==> config.mk <==
export PLATFORM = asap7
export DESIGN_NAME = tlm_mem_bridge
export DESIGN_NICKNAME = d
export VERILOG_FILES = /design/src/rtl/tlm_mem_bridge.sv
export SDC_FILE = /design/constraint.sdc
export NUM_CORES = 1
export LEC_CHECK = 0
export BUFFER_PORTS_ARGS = -buffer_cell BUFx2_ASAP7_75t_R
export CAP_MARGIN = 20
export CORE_ASPECT_RATIO = 1.2
export CORE_MARGIN = 1
export CORE_UTILIZATION = 60
export CORNER = TC
export CTS_BUF_LIST = BUFx2_ASAP7_75t_R BUFx4_ASAP7_75t_R BUFx8_ASAP7_75t_R
export CTS_CLUSTER_SIZE = 16
export DETAILED_ROUTE_END_ITERATION = 7
export PLACE_DENSITY = 0.89
export SLEW_MARGIN = 0
export SYNTH_ARGS = -nofsm -noshare
export SYNTH_HDL_FRONTEND = slang
export SYNTH_SLANG_ARGS = --single-unit
==> constraint.sdc <==
# times in ps, capacitances in fF
create_clock -name clk_i -period 790 [get_ports clk_i]
set_input_delay 237 -clock clk_i [delete_from_list [all_inputs] [get_ports clk_i]]
set_output_delay 237 -clock clk_i [all_outputs]
set_load 5 [all_outputs]
==> src/rtl/tlm_mem_bridge.sv <==
// Bridge from decoded TLM generic-payload requests to a single-port word memory.
// Handles read, full write, and read-modify-write for partial byte enables.
module tlm_mem_bridge #(
    parameter  int unsigned MEM_DEPTH = 256,
    localparam int unsigned AW        = $clog2(MEM_DEPTH)
) (
    input  logic          clk_i,
    input  logic          rst_n_i,
    input  logic          req_valid_i,
    output logic          req_ready_o,
    input  logic [1:0]    req_cmd_i,
    input  logic [31:0]   req_addr_i,
    input  logic [31:0]   req_data_i,
    input  logic [3:0]    req_be_i,
    output logic          rsp_valid_o,
    input  logic          rsp_ready_i,
    output logic [31:0]   rsp_data_o,
    output logic [1:0]    rsp_status_o,
    output logic          end_o,
    output logic [15:0]   txn_count_o,
    output logic [AW-1:0] mem_addr_o,
    output logic          mem_we_o,
    output logic [31:0]   mem_wdata_o,
    input  logic [31:0]   mem_rdata_i
);

    localparam logic [1:0] CMD_READ  = 2'd0;
    localparam logic [1:0] CMD_WRITE = 2'd1;
    localparam logic [1:0] CMD_END   = 2'd3;

    localparam logic [1:0] ST_OK       = 2'd0;
    localparam logic [1:0] ST_ADDR_ERR = 2'd1;
    localparam logic [1:0] ST_CMD_ERR  = 2'd2;

    typedef enum logic [2:0] {
        S_IDLE    = 3'd0,
        S_RD      = 3'd1,
        S_RD_DATA = 3'd2,
        S_WR      = 3'd3,
        S_RESP    = 3'd4
    } state_e;

    state_e          state_q, state_d;
    logic [1:0]      cmd_q, cmd_d;
    logic [AW-1:0]   addr_q, addr_d;
    logic [31:0]     data_q, data_d;
    logic [3:0]      be_q, be_d;
    logic            ready_q, ready_d;
    logic            rsp_valid_q, rsp_valid_d;
    logic [31:0]     rsp_data_q, rsp_data_d;
    logic [1:0]      rsp_status_q, rsp_status_d;
    logic            end_q, end_d;
    logic [15:0]     txn_q, txn_d;
    logic [AW-1:0]   mem_addr_q, mem_addr_d;
    logic            mem_we_q, mem_we_d;
    logic [31:0]     mem_wdata_q, mem_wdata_d;

    logic            accept_c;
    logic            addr_err_c;
    logic            is_rw_c;
    logic [31:0]     merged_c;

    assign accept_c   = req_valid_i && ready_q;
    assign addr_err_c = (req_addr_i >> AW) != 32'd0;
    assign is_rw_c    = (req_cmd_i == CMD_READ) || (req_cmd_i == CMD_WRITE);

    // Byte merge for read-modify-write.
    always_comb begin
        merged_c = mem_rdata_i;
        for (int k = 0; k < 4; k++) begin
            if (be_q[k]) merged_c[8*k +: 8] = data_q[8*k +: 8];
        end
    end

    // State register.
    always_ff @(posedge clk_i or negedge rst_n_i) begin
        if (!rst_n_i) state_q <= S_IDLE;
        else          state_q <= state_d;
    end

    // Next-state logic.
    always_comb begin
        state_d = state_q;
        case (state_q)
            S_IDLE: begin
                if (accept_c) begin
                    if (is_rw_c && addr_err_c) begin
                        state_d = S_RESP;
                    end else if (req_cmd_i == CMD_READ) begin
                        state_d = S_RD;
                    end else if (req_cmd_i == CMD_WRITE) begin
                        if (req_be_i == 4'hF)      state_d = S_WR;
                        else if (req_be_i == 4'h0) state_d = S_RESP;
                        else                       state_d = S_RD;
                    end else begin
                        state_d = S_RESP;
                    end
                end
            end
            S_RD:      state_d = S_RD_DATA;
            S_RD_DATA: state_d = (cmd_q == CMD_READ) ? S_RESP : S_WR;
            S_WR:      state_d = S_RESP;
            S_RESP:    if (rsp_ready_i) state_d = S_IDLE;
            default:   state_d = S_IDLE;
        endcase
    end

    // Output / datapath next values; every output lands in a register.
    always_comb begin
        cmd_d        = cmd_q;
        addr_d       = addr_q;
        data_d       = data_q;
        be_d         = be_q;
        rsp_data_d   = rsp_data_q;
        rsp_status_d = rsp_status_q;
        end_d        = end_q;
        txn_d        = txn_q;
        mem_addr_d   = mem_addr_q;
        mem_we_d     = 1'b0;
        mem_wdata_d  = mem_wdata_q;
        case (state_q)
            S_IDLE: begin
                if (accept_c) begin
                    cmd_d        = req_cmd_i;
                    addr_d       = req_addr_i[AW-1:0];
                    data_d       = req_data_i;
                    be_d         = req_be_i;
                    rsp_data_d   = 32'd0;
                    rsp_status_d = ST_OK;
                    if (is_rw_c && addr_err_c) begin
                        rsp_status_d = ST_ADDR_ERR;
                    end else if (req_cmd_i == CMD_END) begin
                        end_d = 1'b1;
                    end else if (!is_rw_c) begin
                        rsp_status_d = ST_CMD_ERR;
                    end
                    if (state_d == S_RD) begin
                        mem_addr_d = req_addr_i[AW-1:0];
                    end else if (state_d == S_WR) begin
                        mem_addr_d  = req_addr_i[AW-1:0];
                        mem_we_d    = 1'b1;
                        mem_wdata_d = req_data_i;
                    end
                end
            end
            S_RD_DATA: begin
                if (cmd_q == CMD_READ) begin
                    rsp_data_d = mem_rdata_i;
                end else begin
                    mem_addr_d  = addr_q;
                    mem_we_d    = 1'b1;
                    mem_wdata_d = merged_c;
                end
            end
            S_RESP: begin
                if (rsp_ready_i) txn_d = txn_q + 16'd1;
            end
            default: ;
        endcase
        rsp_valid_d = (state_d == S_RESP);
        ready_d     = (state_d == S_IDLE) && !end_d;
    end

    always_ff @(posedge clk_i or negedge rst_n_i) begin
        if (!rst_n_i) begin
            cmd_q        <= 2'd0;
            addr_q       <= '0;
            data_q       <= 32'd0;
            be_q         <= 4'd0;
            ready_q      <= 1'b1;
            rsp_valid_q  <= 1'b0;
            rsp_data_q   <= 32'd0;
            rsp_status_q <= 2'd0;
            end_q        <= 1'b0;
            txn_q        <= 16'd0;
            mem_addr_q   <= '0;
            mem_we_q     <= 1'b0;
            mem_wdata_q  <= 32'd0;
        end else begin
            cmd_q        <= cmd_d;
            addr_q       <= addr_d;
            data_q       <= data_d;
            be_q         <= be_d;
            ready_q      <= ready_d;
            rsp_valid_q  <= rsp_valid_d;
            rsp_data_q   <= rsp_data_d;
            rsp_status_q <= rsp_status_d;
            end_q        <= end_d;
            txn_q        <= txn_d;
            mem_addr_q   <= mem_addr_d;
            mem_we_q     <= mem_we_d;
            mem_wdata_q  <= mem_wdata_d;
        end
    end

    assign req_ready_o  = ready_q;
    assign rsp_valid_o  = rsp_valid_q;
    assign rsp_data_o   = rsp_data_q;
    assign rsp_status_o = rsp_status_q;
    assign end_o        = end_q;
    assign txn_count_o  = txn_q;
    assign mem_addr_o   = mem_addr_q;
    assign mem_we_o     = mem_we_q;
    assign mem_wdata_o  = mem_wdata_q;

endmodule

Yosys cells after proc, flatten, opt, wreduce, memory -nomap -nowiden
Cells that the tools add are included. Widths: inputs -> output; s select.

Register bits: 143. Bits in latches: 0. Bits in writable memories: 0. Bits in read-only memories: 0. Output and inout bits: 94. Word-level logic and storage cells: 86. Memories: 0.

Add/sub/neg operators: 1. Multiply operators: 0. Div/mod/pow operators: 0. Order comparisons: 0. Equal/unequal tests: 16. Shift-type cells: 0. Muxes and demuxes: 38. Bitwise operators: 0. Reduce and logical (&&, ||, !) cells: 17.

Operator list (number): $mux 32 (6); $pmux 32 s2 (2); $mux 8 (8); $reduce_bool 32->1 (1); $mux 3 (8); $add 16x1->16 const B (1); $pmux 8 s2 (1); $pmux 3 s5 (1); $ne 2x2->1 const B (5); $eq 3x2->1 const B (3); $mux 1 (8); $eq 3x1->1 const B (2); $eq 3x3->1 const B (2); $logic_not 3->1 (2); $mux 2 (3); $reduce_and 5->1 (1); $eq 4x4->1 const B (1); $logic_not 2->1 (2); $logic_not 4->1 (1); $reduce_and 2->1 (2); $reduce_and 4->1 (1); $logic_and 1x1->1 (3); $ne 3x3->1 const B (1); $reduce_and 3->1 (1); other kinds (6) (6).

Depth between registers and ports, before layout
Gate-level depths: netlist of the first run.

Word-level depth: 13. Mapped depth: 8. Gate-level depth less buffers: 6.

Least setup slack after synthesis of the first run
Ideal clock, no wire load.

Path kind: input to register. Start point: input req_addr_i[16]. End point: register mem_wdata_q[10], in the netlist mem_wdata_o[10]. Arrival time: 457.8 ps. Required time: 771.3 ps. Slack: 313.5 ps. Stages on the path: 7. Path buffers: 1. Cell sequence: OR4x1 OR5x1 OR3x1 OA21x2 INVx3 BUFx4f AO21x2.

Word-level cells in the longest chain between the ends: 8.

RTL lines: start: declaration (line 12) `input logic [31:0] req_addr_i,`; $reduce_bool 32->1 (*) (line 64) `assign addr_err_c = (req_addr_i >> AW) != 32'd0;`; $logic_and 1x1->1 (*) (line 87) `if (is_rw_c && addr_err_c) begin`; $mux 3 (*) (line 87); $mux 3 (*) (line 86) `if (accept_c) begin`; $pmux 3 s5 (*) (line 84) `case (state_q)`; $eq 3x2->1 / $eq 3x1->1 (equally long branches) (line 139, 137); $ne 2x2->1 (no source line); $reduce_and 5->1 (no source line) (*); end signal: assignment (line 192) `mem_wdata_q <= mem_wdata_d;`; end: declaration (line 56) `logic [31:0] mem_wdata_q, mem_wdata_d;`.

Every way passes the cells marked *; elsewhere a longest branch is shown, timed or not. A chain may end at the register's enable or synchronous reset.

Final worst setup path of the first run
Start point: input req_addr_i[25]. End point: register mem_wdata_q[24], in the netlist mem_wdata_o[24].

Same word-level chain as after synthesis.

==> results of run 1 <==
==> worst min-delay path by stage <==
stage,start,end
finish,cmd_q[1],cmd_q[1]
global route,cmd_q[1],cmd_q[1]
CTS,cmd_q[1],cmd_q[1]
detailed placement,cmd_q[1],cmd_q[1]
global placement,cmd_q[1],cmd_q[1]
floorplan,cmd_q[1],cmd_q[1]
==> cell usage in the layout (no fill, tap or decap), drive strengths merged, types with 7 or more instances in the layout <==
master,instances
AND2,8
AND3,35
AO21,145
AOI21,9
BUF,225
DFFASRHQN,142
INV,117
NAND2,46
NOR2,44
OA21,10
OA211,73
OR3,7
OR4,10
TIEHI,142
XNOR2,13
==> critical path: cells and delay by family <==
kind | cells | cell delay (ps)
AND/OR/NAND/NOR | 3 | 189
AO/OA/AOI/OAI | 2 | 88
buffers and inverters | 2 | 50
==> metal layers <==
metal,vias up,share of wire
M7,-,0
M6,0,0
M5,2,0.055
M4,134,0.14
M3,697,0.50
M2,4149,0.30
M1,2905,-
==> flip-flops by register name, summed over array words and instances, names as in the netlist, 4 cells and up <==
| name | cells |
|---|---|
| data_q | 32 |
| mem_wdata_o | 32 |
| rsp_data_o | 32 |
| txn_count_o | 16 |
| addr_q | 8 |
| mem_addr_o | 8 |
| be_q | 4 |
==> stage by stage <==
stage | setup slack (ps) | total power, uW | instances
after CTS | 271 | 617 | 1153
after global placement | 197 | 451 | 1121
after detailed placement | 194 | 455 | 1121
final | 263 | 617 | 1153
after global routing | 259 | 636 | 1153
after floorplan | 313 | 418 | 861
==> power by group <==
part	switching (uW)	internal [uW]	total (uW)
Sequential	37.8	224	261
Combinational	109	82.9	192
Clock	80.7	83.3	164
Total	227	390	617
==> final cells by class <==
| class | count | area [um^2] |
|---|---|---|
| Sequential cell | 142 | 53.8 |
| Multi-Input combinational cell | 421 | 41.4 |
| Tie cell | 142 | 6.21 |
| Tap cell | 106 | 3.09 |
| Fill cell | 879 | 43.1 |
| Clock buffer | 21 | 3.30 |
| Clock inverter | 11 | 0.816 |
| Timing Repair Buffer | 204 | 15.1 |
| Inverter | 106 | 4.68 |
==> logic make-up after synthesis <==
kind of cell	Yosys count	share of synthesized area
compound gates	244	0.236
simple gates	164	0.142
flops	142	0.518
other cells	1	0.000421
xor+xnor	13	0.0201
buf+inv	156	0.0836
==> run_results.csv, run 1 <==
group,metric,value,unit
grt,grt_pass1_vias,7362,
worst_setup_path,required,845,ps
power,ir_drop,1.44,mV
worst_setup_path,critPathArrivalTime,582,ps
flow_run,drv_cap,0,
drt,wirelength_m2,687,um
final_layout,fin_area,128,um^2
cts,cts-htree-levels,4,
drt,route.m3.wl,1.12,mm
grt,grt_pass1_wl,3.55,mm
placed_design,io_buffers,199,
floorplan,die_h,16.4,um
final_layout,area_delta_synth_final,23.5,%
placed_design,globalplace.congestion,0.555,
timing,worstMarginPinSlew,287,ps
grt,use_m3,0.242,
worst_setup_path,cpPeakStageDelay,102,ps
cts,ctsHoldBuffers,0,
timing,final_hold_viol_count,0,
timing,rsz0062_at_grt,"no",
cts,clk_pin_slew,17,ps
min_path,holdCritPathClass,"flop to flop",
floorplan,dieArea,230,um^2
worst_setup_path,worst-setup-path-type,"input pin to flop",
grt,grtUsagem4,0.0455,
cts,clk_latency,78,ps
synthesis,ys_seq_area_frac,0.518,
grt,grt_overflow,0,
final_layout,nets,1140,
synthesis,avgSynthCellArea,0.144,um^2
synthesis,synth_warnings,1,
synthesis,yosysTopAreaCell,"DFFASRHQNx1",
floorplan,start_util,0.606,
drt,drtIter0Drc,189,
grt,globalRouteTotalUtil,0.120,
timing,finalSetupViolations,0,
synthesis,yosysMostFrequentCell,"DFFASRHQNx1",
synthesis,synth_area_leaders,"DFFASRHQNx1, AO21x1, OA211x2",
timing,finalMaxSlewViolations,0,
drt,wl_per_cell,1.96,um
placed_design,place_area,124,um^2
cts,cts_setup_buffers,0,
worst_setup_path,crit_start,"req_addr_i[25]",
synthesis,syn-cell-area,104,um^2
placed_design,hpwlAfterDp,1.60,mm
floorplan,rows,53,
final_layout,postLayoutCoreUtil,0.749,
grt,grt_use_m2,0.263,
drt,vias,7887,
cts,cts_tree,"built",
cts,cts_resized,0,
worst_setup_path,cp-end-kind,"flop",
worst_setup_path,r2r-start,"state_q[0]",
drt,ant_nets,0,
worst_setup_path,cpMaxStageDelayCell,"OR3x1",
worst_setup_path,path_cells,"BUFx2, OR4x1, OR5x1, OR3x1, OA21x2, INVx3, AO21x2",
worst_setup_path,ff2ff_setup_slack,344,ps
floorplan,coreArea,172,um^2
outcome,status,"finished clean",
timing,finClkSkew,5.42,ps
grt,grt_max_degree,102,
timing,min_period,527,ps
grt,grt-busiest-layer,"M2",
power,powerDensity,4810,nW/um^2
cts,clock_path_buffers,2,
synthesis,ys_types,29,
drt,drc_errors,0,
final_layout,n_antenna_cell,0,
power,power_leakage,0.0960,uW
worst_setup_path,path_max_fanout,34,
worst_setup_path,worstRegToRegCells,7,
cts,root_buffer,"BUFx4",
drt,drt-total-wl,2.26,mm
synthesis,synth_cells,720,
synthesis,ys.flop_type,"DFFASRHQNx1",
cts,numClockSinks,142,
floorplan,die_x,14.0,um
min_path,whs_path_depth,1,
timing,fin_crit_sh,0.667,
drt,m4_length,321,um
worst_setup_path,cp-endpoint,"mem_wdata_o[24]",
worst_setup_path,startpoint_type,"input pin",
final_layout,drive_above_1_share,0.360,
drt,vias_per_cell,6.84,
drt,dr.pass1.iters,4,
synthesis,ys_ff_latch,142,
cts,numCtsBuffers,17,
worst_setup_path,r2r_end,"mem_wdata_o[24]",
synthesis,async_reset_ff_frac,1.00,
floorplan,io_pins,200,
timing,relSlewSlack,0.104,
timing,finalSetupTns,0,ps
timing,fmax,1900,MHz
timing,hold_slack,59.0,ps
synthesis,yosysTopAreaCellShare,0.518,
synthesis,yosys-top-cells-count,"DFFASRHQNx1, AO21x1, INVx1",
No activity file was read; power rests on OpenSTA's default activity.
==> run 2: changes to the inputs <==
CORE_UTILIZATION = 51   (was 60)
PLACE_DENSITY = 0.8   (was 0.89)
clock period = 480 ps   (was 790 ps; I/O delays follow)
==> run 2 against run 1 <==
Net effect:
- routed wire length up 4.6%
- non-clock buffer count rose by 5
- critical path depth shrank 5
- worst setup slack got worse by 150 ps
- utilization decreased by 9.6 points
- power increased by 69%
- combinational power is 66% higher
- sequential share of layout area fell by 0.59 points
- final cell count grew 1.1%
- final area rose by 1.4%
- hold slack improved by 3.4 ps
==> run_results.csv, run 2 (synthesized netlist as in run 1, its figures left out) <==
group,metric,value,unit
worst_setup_path,crit_start,"rsp_valid_o",
power,intPower,651,uW
min_path,holdPathEnd,"cmd_q[1]",
cts,cts_tree,"built",
floorplan,start_util,0.521,
timing,relSlewSlack,0.179,
timing,finClkSkew,5.33,ps
drt,drt-total-wl,2.36,mm
power,seqPwrFrac,0.412,
worst_setup_path,r2r-start,"state_q[0]",
cts,cts_setup_buffers,0,
cts,cts-htree-levels,4,
outcome,status,"finished clean",
grt,grt_overflow,0,
final_layout,final_cell_mix,"BUFx2, DFFASRHQNx1, TIEHIx1, AO21x1, INVx1",
timing,final_hold_viol_count,0,
cts,clock_path_buffers,2,
timing,setup_slack,116,ps
drt,route.m3.wl,1.15,mm
timing,min_period,364,ps
timing,fmax,2750,MHz
floorplan,die_x,15.0,um
drt,dr.pass1.iters,4,
final_layout,instances_no_fill,1166,
timing,worstMarginPinSlew,263,ps
final_layout,drive_above_1_share,0.363,
placed_design,place_inst,1134,
grt,grt_pass1_vias,7482,
cts,ctsHoldBuffers,0,
final_layout,nFillCells,1093,
drt,vias,7935,
drt,ant_nets,0,
worst_setup_path,worst-setup-path-type,"flop to output pin",
floorplan,die_h,17.6,um
final_layout,layout_commonest_cell,"BUFx2",
placed_design,pre_cts_slack,54.5,ps
worst_setup_path,startpoint_type,"flop",
grt,grt_pass1_wl,3.72,mm
timing,hold_slack,62.3,ps
worst_setup_path,r2r_end,"rsp_data_o[20]",
power,powerDensity,8000,nW/um^2
grt,grt_max_degree,88,
cts,root_buffer,"BUFx4",
worst_setup_path,ff2ff_setup_slack,120,ps
timing,rsz0062_at_grt,"no",
cts,clk_latency,78,ps
power,switching_share,0.375,
worst_setup_path,cp-end-kind,"output pin",
cts,numCtsBuffers,17,
floorplan,rows,57,
floorplan,dieArea,265,um^2
drt,drc_errors,0,
floorplan,coreArea,199,um^2
cts,clk_pin_slew,19,ps
power,power_leakage,0.0979,uW
worst_setup_path,required,336,ps
power,ir_drop,2.64,mV
timing,finalMaxSlewViolations,0,
grt,globalRouteTotalUtil,0.109,
drt,drtIter0Drc,252,
cts,numClockSinks,142,
worst_setup_path,worstRegToRegCells,6,
final_layout,nets,1145,
flow_run,drv_cap,0,
timing,finalSetupViolations,0,
worst_setup_path,cpPeakStageDelay,89,ps
final_layout,n_antenna_cell,0,
drt,wl_per_cell,2.02,um
floorplan,io_pins,200,
worst_setup_path,path_max_fanout,8,
worst_setup_path,critPathArrivalTime,220,ps
drt,m4_length,291,um
cts,cts_resized,0,
placed_design,io_buffers,199,
power,power_frac_comb,0.305,
final_layout,area_delta_synth_final,25.3,%
worst_setup_path,path_cells,"INVx2, BUFx2",
drt,wirelength_m2,784,um
power,clkPwrFrac,0.283,
drt,vias_per_cell,6.81,
power,switching_power,390,uW
timing,finalSetupTns,0,ps
timing,fin_crit_sh,0.757,
worst_setup_path,cpMaxStageDelayCell,"DFFASRHQNx1",
min_path,min_from,"cmd_q[1]",
placed_design,hpwlAfterDp,1.65,mm
min_path,whs_path_depth,1,
min_path,holdCritPathClass,"flop to flop",
placed_design,globalplace.congestion,0.575,
[run 2: changes by cell type in the layout (fill, tap and decap cells not counted), moves of 2 or more]
cell,before,now
CKINVDCx5p33,0,3
BUFx6f,2,0
BUFx2,201,198
INVx2,6,2
BUFx10,0,2
BUFx3,3,8
INVx5,2,5
[run 2: how the worst max path moves through the flow]
stage                            to  slack (ps)  cells after the start
floorplan           mem_wdata_o[10]          96                      7
CTS                     rsp_valid_o         114                      2
detailed placement       state_q[0]          55                      5
finish                  rsp_valid_o         116                      2
global placement         state_q[0]          55                      5
global route            rsp_valid_o         104                      2
[run 2: area by class of cell]
type	instances	area (um^2)	share of cell area
Sequential cell	142	53.8	0.413
Multi-Input combinational cell	421	41.4	0.318
Timing Repair Buffer	209	15.6	0.120
Tie cell	142	6.21	0.0477
Inverter	106	4.68	0.0359
Tap cell	114	3.32	0.0255
Clock buffer	19	3.25	0.0250
Clock inverter	13	1.90	0.0146
[run 2: through the flow]
step | area (um^2) | power, uW | util
final | 130 | 1040 | 0.653
after global routing | 130 | 1080 | 0.653
after CTS | 130 | 1040 | 0.653
after detailed placement | 125 | 752 | 0.627
after global placement | 125 | 747 | 0.627
after floorplan | 110 | 688 | -
[run 2: critical path: cells and delay by family (launching register included)]
| family | cells | cell delay (ps) |
|---|---|---|
| buffers and inverters | 2 | 51 |
| DFF | 1 | 89 |
[run 2: power by group through the flow]
stage | combinational [uW] | sequential [uW] | clock, uW
after floorplan | 261 | 427 | 0
after global placement | 313 | 434 | 0
after detailed placement | 317 | 435 | 0
after CTS | 318 | 429 | 298
after global routing | 334 | 433 | 309
final | 318 | 429 | 294
[run 2: per-layer routing]
metal,part of all wire,GRT usage,vias to the layer above
M7,0,0,-
M6,0,0,0
M5,0.057,0.0366,0
M4,0.12,0.0449,132
M3,0.49,0.220,577
M2,0.33,0.234,4311
M1,-,-,2915
==> run 3: changes to the inputs <==
clock period = 302 ps   (was 480 ps; I/O delays follow)
==> run 3 against run 2 <==
Net effect:
- final cell count increased by 3.1%
- routed wire length rose by 1.1%
- first-iteration DRC count decreased by 15%
- clock skew down 0.23 ps
- critical path type is now flop to flop
- utilization rose by 1.6 points
- power is 61% higher
- worst setup slack lost 110 ps
- via count rose by 2.3%
==> run_results.csv, run 3 (synthesized netlist as in run 1, its figures left out) <==
group,metric,value,unit
outcome,status,"finished clean",
drt,wl_per_cell,1.98,um
floorplan,start_util,0.521,
final_layout,drive_above_1_share,0.386,
drt,drc_errors,0,
drt,wirelength_m2,825,um
floorplan,die_h,17.6,um
drt,route.m3.wl,1.17,mm
final_layout,area_delta_synth_final,28.4,%
placed_design,place_area,128,um^2
floorplan,dieArea,265,um^2
timing,final_hold_viol_count,0,
cts,clk_pin_slew,18,ps
timing,fin_crit_sh,0.983,
timing,finalSetupViolations,0,
worst_setup_path,cpMaxStageDelayCell,"DFFASRHQNx1",
worst_setup_path,cp-end-kind,"flop",
min_path,holdCritPathClass,"input pin to async pin",
power,powerDensity,12600,nW/um^2
grt,globalRouteTotalUtil,0.110,
power,power_leakage,0.106,uW
floorplan,die_x,15.0,um
power,ir_drop,4.81,mV
placed_design,hpwlAfterDp,1.76,mm
drt,dr.pass1.iters,4,
floorplan,rows,57,
worst_setup_path,crit_start,"state_q[1]",
drt,drtIter0Drc,214,
worst_setup_path,startpoint_type,"flop",
grt,grt_pass1_wl,3.77,mm
cts,ctsHoldBuffers,0,
timing,worstMarginPinSlew,148,ps
worst_setup_path,worst-setup-path-type,"flop to flop",
timing,min_period,297,ps
worst_setup_path,critPathTopFamily,"simple AND/OR/NAND/NOR gates",
timing,hold_slack,15.6,ps
cts,root_buffer,"BUFx4",
worst_setup_path,required,361,ps
floorplan,io_pins,200,
drt,ant_nets,0,
grt,grt_overflow,0,
placed_design,io_buffers,199,
cts,clk_latency,79,ps
worst_setup_path,critPathArrivalTime,356,ps
timing,fmax,3370,MHz
cts,clock_path_buffers,2,
drt,drt-total-wl,2.39,mm
timing,finalMaxSlewViolations,0,
final_layout,final_cell_mix,"BUFx2, DFFASRHQNx1, TIEHIx1, AO21x1, INVx1",
grt,grt_pass1_vias,7724,
flow_run,drv_cap,0,
drt,vias_per_cell,6.75,
floorplan,coreArea,199,um^2
final_layout,n_antenna_cell,0,
cts,cts_tree,"built",
timing,finClkSkew,5.10,ps
worst_setup_path,r2r-start,"state_q[1]",
timing,relSlewSlack,0.537,
worst_setup_path,path_max_fanout,16,
worst_setup_path,cp.buffers_inverters,2,
worst_setup_path,cpPeakStageDelay,72,ps
timing,rsz0062_at_grt,"yes",
cts,numCtsBuffers,17,
final_layout,fin_area,133,um^2
placed_design,globalplace.congestion,0.578,
worst_setup_path,path_cells,"NAND2x2, OR4x1, OR4x1, OA21x2, INVx3, BUFx6f, AO21x2",
worst_setup_path,path_common_cell,"OR4x1",
final_layout,nets,1181,
cts,numClockSinks,142,
final_layout,layout_commonest_cell,"BUFx2",
cts,cts-htree-levels,4,
drt,m4_length,267,um
grt,grt_max_degree,56,
drt,vias,8114,
-- run 3: changes by cell type in the layout (fill, tap and decap cells not counted), sizes merged --
cell	previous run	this run
BUF	228	265
CKINVDC	3	0
INV	116	118
-- run 3: timing repair --
action | 4_1_cts | 5_1_grt
pin swaps | 0 | 2
gates resized for setup | 1 | 4
setup buffers | 1 | 5
endpoints found under the setup margin | 1 | 13
-- run 3: cell type report --
cell class,count,area (um^2)
Clock buffer,20,3.32
Clock inverter,12,1.06
Fill cell,1079,66.0
Inverter,106,4.69
Multi-Input combinational cell,421,41.4
Sequential cell,142,53.8
Tap cell,114,3.32
Tie cell,142,6.21
Timing Repair Buffer,245,19.6
-- run 3: per-stage QoR --
stage                     utilization  TNS [ps]  std cells  power, uW  setup WS (ps)
after floorplan                     -      -566        861       1090          -18.4
after global placement          0.644     -1150       1164       1210          -29.4
after detailed placement        0.644     -1258       1164       1220          -32.2
after CTS                       0.667         0       1197       1670          0.521
after global routing            0.669     -2.41       1202       1730         -0.629
final                           0.669         0       1202       1680           5.14
-- run 3: worst paths after layout --
| check | to | slack (ps) | cells after the start |
|---|---|---|---|
| worst max-delay path | mem_wdata_o[18] | 5 | 7 |
| worst min-delay path | addr_q[2] | 16 | 1 |
| worst max register to register | mem_wdata_o[18] | 5 | 7 |
| worst min register to register | cmd_q[1] | 60 | 1 |
| max in group asynchronous | data_q[3] | 196 | 2 |
| min in group clk_i | data_q[4] | 33 | 2 |
-- run 3: report_power, final --
group          total (uW)  switching (uW)  internal [uW]  leakage (uW)
Clock                 456             228            229       0.00574
Combinational         549             301            248        0.0777
Sequential            674            90.0            584        0.0226
-- run 3: layer usage --
metal	vias to the layer above	track usage	share of wire
M6	0	0	0
M4	127	0.0397	0.11
M7	-	0	0
M5	0	0.0422	0.053
M3	608	0.221	0.49
M1	2987	-	-
M2	4392	0.242	0.35
